`config.mk`:
```
export PLATFORM = asap7
export DESIGN_NAME = debounce_bank
export DESIGN_NICKNAME = d
export VERILOG_FILES = /design/src/rtl/debounce_pkg.sv /design/src/rtl/debounce_channel.sv /design/src/rtl/debounce_bank.sv
export SDC_FILE = /design/constraint.sdc
export NUM_CORES = 1
export LEC_CHECK = 0
export BUFFER_PORTS_ARGS = -buffer_cell BUFx3_ASAP7_75t_R
export CAP_MARGIN = 5
export CELL_PAD_IN_SITES_DETAIL_PLACEMENT = 0
export CELL_PAD_IN_SITES_GLOBAL_PLACEMENT = 1
export CORE_MARGIN = 1
export CORE_UTILIZATION = 48
export CORNER = BC
export CTS_CLUSTER_DIAMETER = 40
export DETAILED_ROUTE_END_ITERATION = 7
export HOLD_SLACK_MARGIN = 12.0
export PLACE_DENSITY = 0.81
export SLEW_MARGIN = 5
export SYNTH_ARGS = -nofsm -noshare
export SYNTH_HDL_FRONTEND = slang
export SYNTH_SLANG_ARGS = --single-unit
```
`constraint.sdc`:
```
# times in ps, capacitances in fF
create_clock -name clk -period 280 [get_ports clk]
set_clock_uncertainty 15 [all_clocks]
set_input_delay 28 -clock clk [delete_from_list [all_inputs] [get_ports clk]]
set_output_delay 28 -clock clk [all_outputs]
set_load 1 [all_outputs]
```
`src/rtl/debounce_pkg.sv`:
```
// Shared types and width helpers for the debounce bank and its per-channel slices.
package debounce_pkg;

  typedef struct packed {
    logic rise;
    logic fall;
  } edge_t;

  // Stable counter must hold values up to STABLE_TICKS.
  function automatic int cnt_w(input int stable_ticks);
    return (stable_ticks < 1) ? 1 : $clog2(stable_ticks + 1);
  endfunction

  // Prescaler counts 0..PRESCALE-1.
  function automatic int pre_w(input int prescale);
    return (prescale < 2) ? 1 : $clog2(prescale);
  endfunction

endpackage

```
`src/rtl/debounce_channel.sv`:
```
// One debounced bit: synchroniser chain, stable-tick counter, level register
// and registered rise/fall pulses.
module debounce_channel
  import debounce_pkg::*;
#(
  parameter int   SYNC_STAGES  = 2,
  parameter int   STABLE_TICKS = 16,
  parameter logic INIT         = 1'b0
) (
  input  logic  clk,
  input  logic  rst,
  input  logic  tick,
  input  logic  i,
  output logic  o,
  output edge_t pulse
);

  localparam int             CW   = cnt_w(STABLE_TICKS);
  localparam logic [CW-1:0]  LAST = CW'(STABLE_TICKS - 1);

  logic [SYNC_STAGES-1:0] sync_reg;
  logic [CW-1:0]          cnt_reg, cnt_next;
  logic                   level_reg, level_next;
  edge_t                  pulse_reg, pulse_next;
  logic                   s;

  assign s = sync_reg[SYNC_STAGES-1];

  // Any agreeing tick restarts the count, so only an unbroken run flips the level.
  always_comb begin
    cnt_next   = cnt_reg;
    level_next = level_reg;
    pulse_next = '0;
    if (tick) begin
      if (s == level_reg) begin
        cnt_next = '0;
      end else if (cnt_reg == LAST) begin
        cnt_next        = '0;
        level_next      = s;
        pulse_next.rise = s;
        pulse_next.fall = ~s;
      end else begin
        cnt_next = cnt_reg + 1'b1;
      end
    end
  end

  always_ff @(posedge clk) begin
    if (rst) begin
      sync_reg  <= {SYNC_STAGES{INIT}};
      cnt_reg   <= '0;
      level_reg <= INIT;
      pulse_reg <= '0;
    end else begin
      sync_reg  <= {sync_reg[SYNC_STAGES-2:0], i};
      cnt_reg   <= cnt_next;
      level_reg <= level_next;
      pulse_reg <= pulse_next;
    end
  end

  assign o     = level_reg;
  assign pulse = pulse_reg;

endmodule

```
`src/rtl/debounce_bank.sv`:
```
// Multi-channel debouncer with a shared sample prescaler; optional sticky
// edge flags and IRQ when DEBOUNCE_BANK_IRQ_EN is defined.
module debounce_bank
  import debounce_pkg::*;
#(
  parameter int                  CHANNELS     = 8,
  parameter int                  SYNC_STAGES  = 2,
  parameter int                  PRESCALE     = 5000,
  parameter int                  STABLE_TICKS = 16,
  parameter logic [CHANNELS-1:0] INIT         = '0
) (
  input  logic                clk,
  input  logic                rst,
  input  logic [CHANNELS-1:0] i,
`ifdef DEBOUNCE_BANK_IRQ_EN
  input  logic [CHANNELS-1:0] i_clear,
  output logic [CHANNELS-1:0] o_pending,
  output logic                o_irq,
`endif
  output logic [CHANNELS-1:0] o,
  output logic [CHANNELS-1:0] o_rise,
  output logic [CHANNELS-1:0] o_fall
);

  if (CHANNELS < 1) begin : g_bad_channels
    $error("debounce_bank: CHANNELS must be >= 1");
  end
  if (SYNC_STAGES < 2) begin : g_bad_sync
    $error("debounce_bank: SYNC_STAGES must be >= 2");
  end
  if (PRESCALE < 1) begin : g_bad_prescale
    $error("debounce_bank: PRESCALE must be >= 1");
  end
  if (STABLE_TICKS < 1) begin : g_bad_stable
    $error("debounce_bank: STABLE_TICKS must be >= 1");
  end

  logic tick;

  // Free-running prescaler; never re-phased by input activity.
  if (PRESCALE == 1) begin : g_every_cycle
    assign tick = 1'b1;
  end else begin : g_prescale
    localparam int            PW       = pre_w(PRESCALE);
    localparam logic [PW-1:0] PRE_LAST = PW'(PRESCALE - 1);
    logic [PW-1:0] pre_reg;

    always_ff @(posedge clk) begin
      if (rst) begin
        pre_reg <= '0;
      end else if (pre_reg == PRE_LAST) begin
        pre_reg <= '0;
      end else begin
        pre_reg <= pre_reg + 1'b1;
      end
    end

    assign tick = (pre_reg == PRE_LAST);
  end

  genvar gi;
  for (gi = 0; gi < CHANNELS; gi++) begin : g_ch
    edge_t pulse;

    debounce_channel #(
      .SYNC_STAGES  (SYNC_STAGES),
      .STABLE_TICKS (STABLE_TICKS),
      .INIT         (INIT[gi])
    ) u_channel (
      .clk   (clk),
      .rst   (rst),
      .tick  (tick),
      .i     (i[gi]),
      .o     (o[gi]),
      .pulse (pulse)
    );

    assign o_rise[gi] = pulse.rise;
    assign o_fall[gi] = pulse.fall;
  end

`ifdef DEBOUNCE_BANK_IRQ_EN
  logic [CHANNELS-1:0] pending_reg;

  // A new edge outranks a clear arriving in the same cycle.
  always_ff @(posedge clk) begin
    if (rst) begin
      pending_reg <= '0;
    end else begin
      pending_reg <= (pending_reg & ~i_clear) | o_rise | o_fall;
    end
  end

  assign o_pending = pending_reg;
  assign o_irq     = |pending_reg;
`endif

endmodule
```
==> results of run 1 <==
path summary, 6_finish.rpt:
| kind | depth (start not counted) | end |
|---|---|---|
| hold / removal | 6 | g_ch[4].u_channel.cnt_reg[1] |
| hold reg to reg | 1 | g_ch[1].u_channel.sync_reg[1] |
| setup reg to reg | 6 | g_ch[3].u_channel.cnt_reg[0] |
| setup / recovery | 6 | g_ch[3].u_channel.cnt_reg[0] |
cells in the final DEF (no fill, tap or decap):
| cell type | instances |
|---|---|
| AND2x2 | 14 |
| AND3x1 | 27 |
| AND3x4 | 1 |
| AND4x1 | 12 |
| AND5x1 | 1 |
| AND5x2 | 1 |
| AO21x1 | 9 |
| AOI21x1 | 13 |
| AOI22x1 | 21 |
| BUFx12 | 2 |
| BUFx2 | 38 |
| BUFx24 | 1 |
| BUFx3 | 38 |
| BUFx4 | 9 |
| BUFx4f | 1 |
| DFFHQNx1 | 93 |
| INVx1 | 59 |
| INVx3 | 1 |
| NAND2x1 | 9 |
| NAND2x2 | 1 |
| NOR2x1 | 24 |
| NOR3x1 | 6 |
| OA211x2 | 9 |
| OA21x2 | 7 |
| OA22x2 | 3 |
| OAI21x1 | 9 |
| OR3x1 | 49 |
| OR4x1 | 26 |
| OR5x1 | 3 |
| XNOR2x2 | 8 |
| XOR2x2 | 3 |
cell type report:
class	count	area [um2]
Sequential cell	93	27.1
Inverter	59	2.58
Clock buffer	15	2.08
Tap cell	82	2.39
Multi-Input combinational cell	256	27.1
Timing Repair Buffer	74	5.95
Fill cell	635	55.9
Clock inverter	1	0.0729
cell families (layout without fill, tap and decap cells):
kind of cell           Yosys count  in the layout  synth area share (%)
AND/OR/NAND/NOR                174            174                  27.8
buffers and inverters           95            149                  9.95
AO/OA/AOI/OAI                   71             71                  14.3
flip-flops                      93             93                  45.0
XOR/XNOR                        11             11                  2.93
critical path, cell delays in order, from the launching register on:
cell and delay (ps):
DFFHQNx1 62, NAND2x2 8, OR5x1 36, BUFx3 35
OR4x1 36, AOI21x1 9, BUFx2 15
power by group through the flow:
stage          Combinational, uW  Sequential [uW]  Clock (uW)
2_1_floorplan               33.1              526           0
3_3_place_gp                35.5              527           0
3_5_place_dp                35.5              527           0
4_1_cts                     46.2              507         362
5_1_grt                     48.3              507         376
6_report                    46.1              507         358
per-layer routing:
layer  global-route usage [%]  part of all wire [%]  routed length (um)
M6                          0                     0                   0
M2                       16.1                    41                 398
M5                       2.62                   3.1                  30
M4                       2.10                   6.3                  62
M7                          0                     0                   0
M3                       14.3                    50                 490
repair_timing:
action | in CTS | in global routing
hold buffers | 36 | 0
endpoints found under the hold margin | 23 | 0
resized for setup | 0 | 0
metrics by stage:
stage | utilization, % | total power, uW | cell area [um2] | hold WS, ps
after floorplan | - | 559 | 60.2 | 15.2
after global placement | 50.8 | 562 | 62.5 | 18.0
after detailed placement | 50.8 | 563 | 62.5 | 18.1
after CTS | 54.6 | 916 | 67.3 | 14.0
after global routing | 54.6 | 931 | 67.3 | 16.1
final | 54.6 | 911 | 67.3 | 15.5
==> flow_summary.toml, run 1 <==
[pwr]
p_switching_uw = 195
seqPwrFrac_pct = 55.7
combPwrFrac_pct = 5.1
p_sw_share_pct = 21.4
ir_worst_vdd_v = 0.00629
cellLeakagePower_uw = 0.0394
power.density_nw_per_um2 = 13500
internal_power_uw = 717
clockPowerShare_pct = 39.3

[global_route]
grt_max_degree = 38
overflow = 0
grt_use_total_pct = 7.16
grt_pass1_vias = 3628
grt_pass1_wl_um = 1630

[timing]
fin_ws_ps = 46.7
period_minus_slack_ps = 233
finalCritPeriodShare_pct = 83.3
slew_viol_final = 0
max_freq_mhz = 4290
finalSetupViolations = 0
tightest_slew_ps = 84.9
hold_viol = 0
rsz0062_at_grt = "no"
tns_ps = 0
max_slew_margin_pct = 73.5

[worst_setup_path]
start_kind = "flop"
crit_path_end_kind = "flop"
cp.arrival_ps = 260
path_class = "reg2reg"
cp.required_ps = 307
r2r-start = "g_prescale.pre_reg[5]"
path_max_fanout = 37
crit_start = "g_prescale.pre_reg[5]"
r2r_setup_slack_ps = 47

[routing]
route.antenna.remaining_nets = 0
vias_per_cell = 6.66
post-route-drc-count = 0
first_pass_iters = 3
wirelength_um = 981
vias = 3861
routedWlPerCell_um = 1.69
drtIter0Drc = 76

[cts]
cts_buffers = 9
cts_setup_buffers = 0
clk_pin_slew_ps = 20
cts_max_level = 3
cts_tree = "built"
clock_latency_ps = 49
cts.path.max_buffers = 2
cts_root_buffer = "BUFx4"
clock_sinks = 93

[logic_synthesis]
yosys.area.top_type = "DFFHQNx1"
synth_cell_types = 27
ys_warn_count = 1
syn_area_um2 = 60.2
ys_ff_latch = 93
synth.top_cell.area_share_pct = 45.0
synthMostInstantiatedCell = "DFFHQNx1"
netlist_top_cells_count = "DFFHQNx1 (93), INVx1 (59), OR3x1 (49), AND3x1 (27), OR4x1 (26)"
syn-num-nets = 454
ys_seq_area_share_pct = 45.0
synthArstFlopShare_pct = 0
synth.avg_cell_area_um2 = 0.136
synthCells = 444
synth_ff_type = "DFFHQNx1"
synth_area_leaders = "DFFHQNx1 (45%), OR3x1 (7.1%), AOI22x1 (5.1%), OR4x1 (4.4%), INVx1 (4.3%)"

[die]
dieWidth_um = 13.2
initial_core_util_pct = 48.9
die_area_um2 = 174
io_pins = 34
core-area_um2 = 123
rows = 41
die_h_um = 13.2

[layout]
drive_gt1_share_pct = 27.5
final_nets = 503
area_growth_pct = 11.8
post_layout_nonfiller_instances = 580
largest_reg_flops = 40
antenna_cells = 0

[hold_path]
min-delay-start = "rst"
hp-class = "in2reg"

[place]
hpwl_um = 625
gp_congestion = 0.515
dp.cells = 528
io_buffers = 33
pre_cts_slack_ps = 54.9

[status]
status = "completed"

[flow_run]
drv_cap = 0
(Power assumes the default switching activity.)
==> inputs of run 2 (changes only) <==
Clock period 280 ps to 232 ps, I/O delays scaled along.
==> run 2 against run 1 <==
  * Critical path depth is 1 lower
  * Critical path type unchanged
  * Clock-buffer cell count is 1 lower
  * Combinational power is 25% higher
  * Largest power group unchanged
  * Die area stayed put
  * Critical endpoint is now g_ch[1].u_channel.cnt_reg[3]
  * Largest cell class unchanged
  * Hold slack worse by 0.12 ps
  * Cell count is 0.69% higher
==> flow_summary.toml, run 2 (same netlist as run 1, synthesis figures left out) <==
[status]
status = "completed"

[cts]
cts.path.max_buffers = 2
cts_root_buffer = "BUFx4"
clock_latency_ps = 49
cts_buffers = 9
clock_sinks = 93
cts_max_level = 3
clk_pin_slew_ps = 20
cts_resized = 0
cts_tree = "built"

[global_route]
grt_pass1_vias = 3732
overflow = 0
grt_pass1_wl_um = 1650
grt_max_degree = 39
grt_use_total_pct = 7.22

[worst_setup_path]
start_kind = "flop"
crit_start = "g_prescale.pre_reg[0]"
max_stage_delay_ps = 56
path_cells = "NOR3x1 -> NAND2x1 -> BUFx6f -> OA21x2 -> OA22x2"
cp_slowest_cell = "DFFHQNx1"
cpLargestDelayFamily = "compound AO/OA/AOI/OAI gates"
critPathBufInv = 1
path_class = "reg2reg"
r2r-start = "g_prescale.pre_reg[0]"
path_max_fanout = 38
cp.arrival_ps = 245
cp.required_ps = 259
crit_path_end_kind = "flop"

[timing]
period_minus_slack_ps = 218
tns_ps = 0
slew_viol_final = 0
hold_viol = 0
tightest_slew_ps = 75.5
rsz0062_at_grt = "no"
finalCritPeriodShare_pct = 93.9
max_slew_margin_pct = 76.4
max_freq_mhz = 4590
holdWs_ps = 15.4
finalSetupViolations = 0

[pwr]
power.density_nw_per_um2 = 16900
ir_worst_vdd_v = 0.00977
cellLeakagePower_uw = 0.0408

[routing]
dr_wl_m4_um = 59
first_pass_iters = 2
drtIter0Drc = 61
wirelength_um = 972
routedWlPerCell_um = 1.66
wl_m2_um = 380
vias_per_cell = 6.69
post-route-drc-count = 0
wl_m3_um = 500
route.antenna.remaining_nets = 0
vias = 3905

[die]
die_area_um2 = 174
core-area_um2 = 123
io_pins = 34
dieWidth_um = 13.2
rows = 41
initial_core_util_pct = 48.9
die_h_um = 13.2

[layout]
layout_commonest_cell = "DFFHQNx1"
final_nets = 507
largest_reg_flops = 40
antenna_cells = 0
drive_gt1_share_pct = 28.1
nFillCells = 636
area_growth_pct = 13.3
layout_common_cells = "DFFHQNx1 (93), INVx1 (59), OR3x1 (49)"
utilization_pct = 55.4

[hold_path]
hp-class = "in2reg"
min-delay-start = "i[1]"

[place]
gp_congestion = 0.513
hpwl_um = 624
io_buffers = 33

[flow_run]
drv_cap = 0
## run 2: power breakdown
group          switching, uW  internal, uW
Clock                    212           271
Sequential              6.29           605
Combinational           28.1          29.2
Total                    247           906
## run 2: layout make-up
class	instances	area [um2]	share of cell area (%)
clock buffers	14	2.29	3.36
inverters	59	2.58	3.78
flip-flops and latches	93	27.1	39.8
multi-input cells	256	27.1	39.7
well taps	82	2.39	3.51
clock inverters	2	0.175	0.257
repair buffers	78	6.55	9.60
## run 2: worst min-delay path, cell delays in order
cell    delay (ps)
BUFx2           10
BUFx2           12
BUFx3           11
BUFx2           12
AND2x2          12
BUFx2           12
## run 2: metrics by stage
step / total power (uW) / std cells / area, um2 / setup WS, ps
2_1_floorplan: 675 / 444 / 60.2 / 27.3
3_3_place_gp: 680 / 533 / 63.2 / 16.4
3_5_place_dp: 681 / 533 / 63.2 / 12.1
4_1_cts: 1160 / 583 / 68.1 / 15.6
5_1_grt: 1180 / 584 / 68.2 / 5.82
6_report: 1150 / 584 / 68.2 / 14.1
## run 2: routing by layer
| layer | part of all wire [%] | global-route usage [%] | vias to the layer above |
|---|---|---|---|
| M1 | - | - | 1624 |
| M2 | 39 | 15.2 | 2102 |
| M3 | 51 | 14.9 | 142 |
| M4 | 6.1 | 2.40 | 37 |
| M5 | 3.2 | 2.84 | 0 |
| M6 | 0 | 0 | 0 |
| M7 | 0 | 0 | - |
## run 2: worst paths after layout
check / to / cells past startpoint / slack (ps)
setup / recovery: g_ch[1].u_channel.cnt_reg[3] / 5 / 14
hold / removal: g_ch[1].u_channel.sync_reg[0] / 6 / 15
setup reg to reg: g_ch[1].u_channel.cnt_reg[3] / 5 / 14
hold reg to reg: g_ch[3].u_channel.sync_reg[1] / 1 / 17
## run 2: what timing repair did
item	in CTS	in global routing
hold buffers	34	1
endpoints found under the hold margin	46	1
setup buffers	0	0
==> inputs of run 3 (changes only) <==
Settings changed: CORE_UTILIZATION 48 to 52, PLACE_DENSITY 0.81 to 0.86.
Clock period 232 ps to 260 ps, I/O delays scaled along.
==> run 3 against run 2 <==
  * Clock power down 38%
  * Fmax down 3.8%
  * Largest power group unchanged
  * Cell count down 1.7%
==> flow_summary.toml, run 3 (same netlist as run 1, synthesis figures left out) <==
[die]
dieWidth_um = 12.8
rows = 39
die_h_um = 12.8
initial_core_util_pct = 53.5
io_pins = 34
die_area_um2 = 163
core-area_um2 = 113

[cts]
cts_tree = "built"
cts.path.max_buffers = 2
cts_root_buffer = "BUFx4"
cts_buffers = 9
clock_sinks = 93
clk_pin_slew_ps = 19
cts_setup_buffers = 0
cts_max_level = 3
clock_latency_ps = 48

[routing]
drtIter0Drc = 99
post-route-drc-count = 0
vias = 3989
first_pass_iters = 4
wirelength_um = 981
route.antenna.remaining_nets = 0
vias_per_cell = 6.95
routedWlPerCell_um = 1.71

[timing]
finalCritPeriodShare_pct = 87.1
finalSetupViolations = 0
tns_ps = 0
hold_viol = 0
max_slew_margin_pct = 76.5
rsz0062_at_grt = "no"
slew_viol_final = 0
period_minus_slack_ps = 227
max_freq_mhz = 4410
tightest_slew_ps = 75.3

[layout]
final_nets = 503
post_layout_nonfiller_instances = 574
nFillCells = 577
seqCellArea_um2 = 27.1
layout_commonest_cell = "DFFHQNx1"
layout_common_cells = "DFFHQNx1 (93), INVx1 (59), OR3x1 (49)"
design_area_um2 = 66.6
drive_gt1_share_pct = 27.2
multi_input_area_um2 = 27.1
area_growth_pct = 10.7
antenna_cells = 0
largest_reg_flops = 40

[hold_path]
hp-class = "reg2reg"
hold-path-cell-count = 1

[worst_setup_path]
path_class = "reg2reg"
path_cells = "NAND2x2 -> OR5x1 -> BUFx6f -> OA21x2 -> OA211x2"
r2r-start = "g_prescale.pre_reg[5]"
max_stage_delay_ps = 62
r2r_setup_slack_ps = 33
reg2reg_depth = 5
start_kind = "flop"
crit_start = "g_prescale.pre_reg[5]"
cp.required_ps = 292
cp_slowest_cell = "DFFHQNx1"
crit_end = "g_prescale.pre_reg[11]"
r2r_end = "g_prescale.pre_reg[11]"
crit_path_end_kind = "flop"
path_max_fanout = 38
cp.arrival_ps = 258

[global_route]
overflow = 0
grt_use_total_pct = 7.81
grt_max_degree = 39
grt_pass1_wl_um = 1680
grt_pass1_vias = 3771

[place]
gp_congestion = 0.517
place_area_um2 = 62.6
hpwl_um = 617
dp.cells = 525
io_buffers = 33

[pwr]
power.density_nw_per_um2 = 13400
ir_worst_vdd_v = 0.00606
cellLeakagePower_uw = 0.0390

[flow_run]
drv_cap = 0

[status]
status = "completed"
==> run 3: cell count changes in the layout (fill, tap and decap cells not counted) <==
cell    delta
BUFx24     -1
BUFx6f     -2
INVx5      -1
BUFx2      +2
BUFx3      -2
BUFx12     -3
BUFx4f     +1
==> run 3: area by class of cell <==
cell class                      count  share of cell area (%)
Multi-Input combinational cell    256                    40.7
Clock buffer                       13                    2.12
Sequential cell                    93                    40.7
Clock inverter                      1                   0.109
Timing Repair Buffer               74                    9.12
Inverter                           59                    3.87
Tap cell                           78                    3.41
==> run 3: through the flow <==
stage               utilization (%)  hold slack, ps  power (uW)  setup WS [ps]
finish                         59.2            15.7         896           33.4
global route                   59.2            15.6         919           29.4
CTS                            59.2            15.8         902           36.4
detailed placement             55.6            18.1         606           32.0
global placement               55.6            17.9         606           32.9
floorplan                         -            13.2         602           55.3
==> run 3: per-layer routing <==
| metal | global-route usage (%) | vias up | routed length (um) |
|---|---|---|---|
| M5 | 1.93 | 0 | 19 |
| M3 | 15.5 | 180 | 487 |
| M2 | 17.6 | 2158 | 397 |
| M4 | 3.25 | 37 | 76 |
| M1 | - | 1614 | - |
| M7 | 0 | - | 0 |
| M6 | 0 | 0 | 0 |
==> run 3: power breakdown <==
group | leakage (uW) | switching (uW) | internal, uW
clock | 0.00114 | 169 | 130
combinational | 0.0226 | 24.9 | 25.4
sequential | 0.0153 | 5.58 | 541
total | 0.0390 | 199 | 696
==> run 3: worst min-delay path by stage <==
| stage | to | slack (ps) | from |
|---|---|---|---|
| floorplan | g_ch[0].u_channel.sync_reg[0] | 13 | i[0] |
| global placement | g_ch[0].u_channel.sync_reg[1] | 18 | g_ch[0].u_channel.sync_reg[0] |
| detailed placement | g_ch[2].u_channel.sync_reg[1] | 18 | g_ch[2].u_channel.sync_reg[0] |
| CTS | g_ch[7].u_channel.sync_reg[1] | 16 | g_ch[7].u_channel.sync_reg[0] |
| global route | g_ch[7].u_channel.sync_reg[0] | 16 | i[7] |
| finish | g_ch[7].u_channel.sync_reg[1] | 16 | g_ch[7].u_channel.sync_reg[0] |
==> run 3: repair_timing <==
action,4_1_cts,5_1_grt
hold buffers,35,0
hold endpoints to repair,31,0
gates resized for setup,0,0
==> run 3: critical path: cells and delay by family, from the launching register on <==
family                 cells  cell delay, ps
AO/OA/AOI/OAI              2              75
flip-flops                 1              61
buffers and inverters      1              24
AND/OR/NAND/NOR            2              44
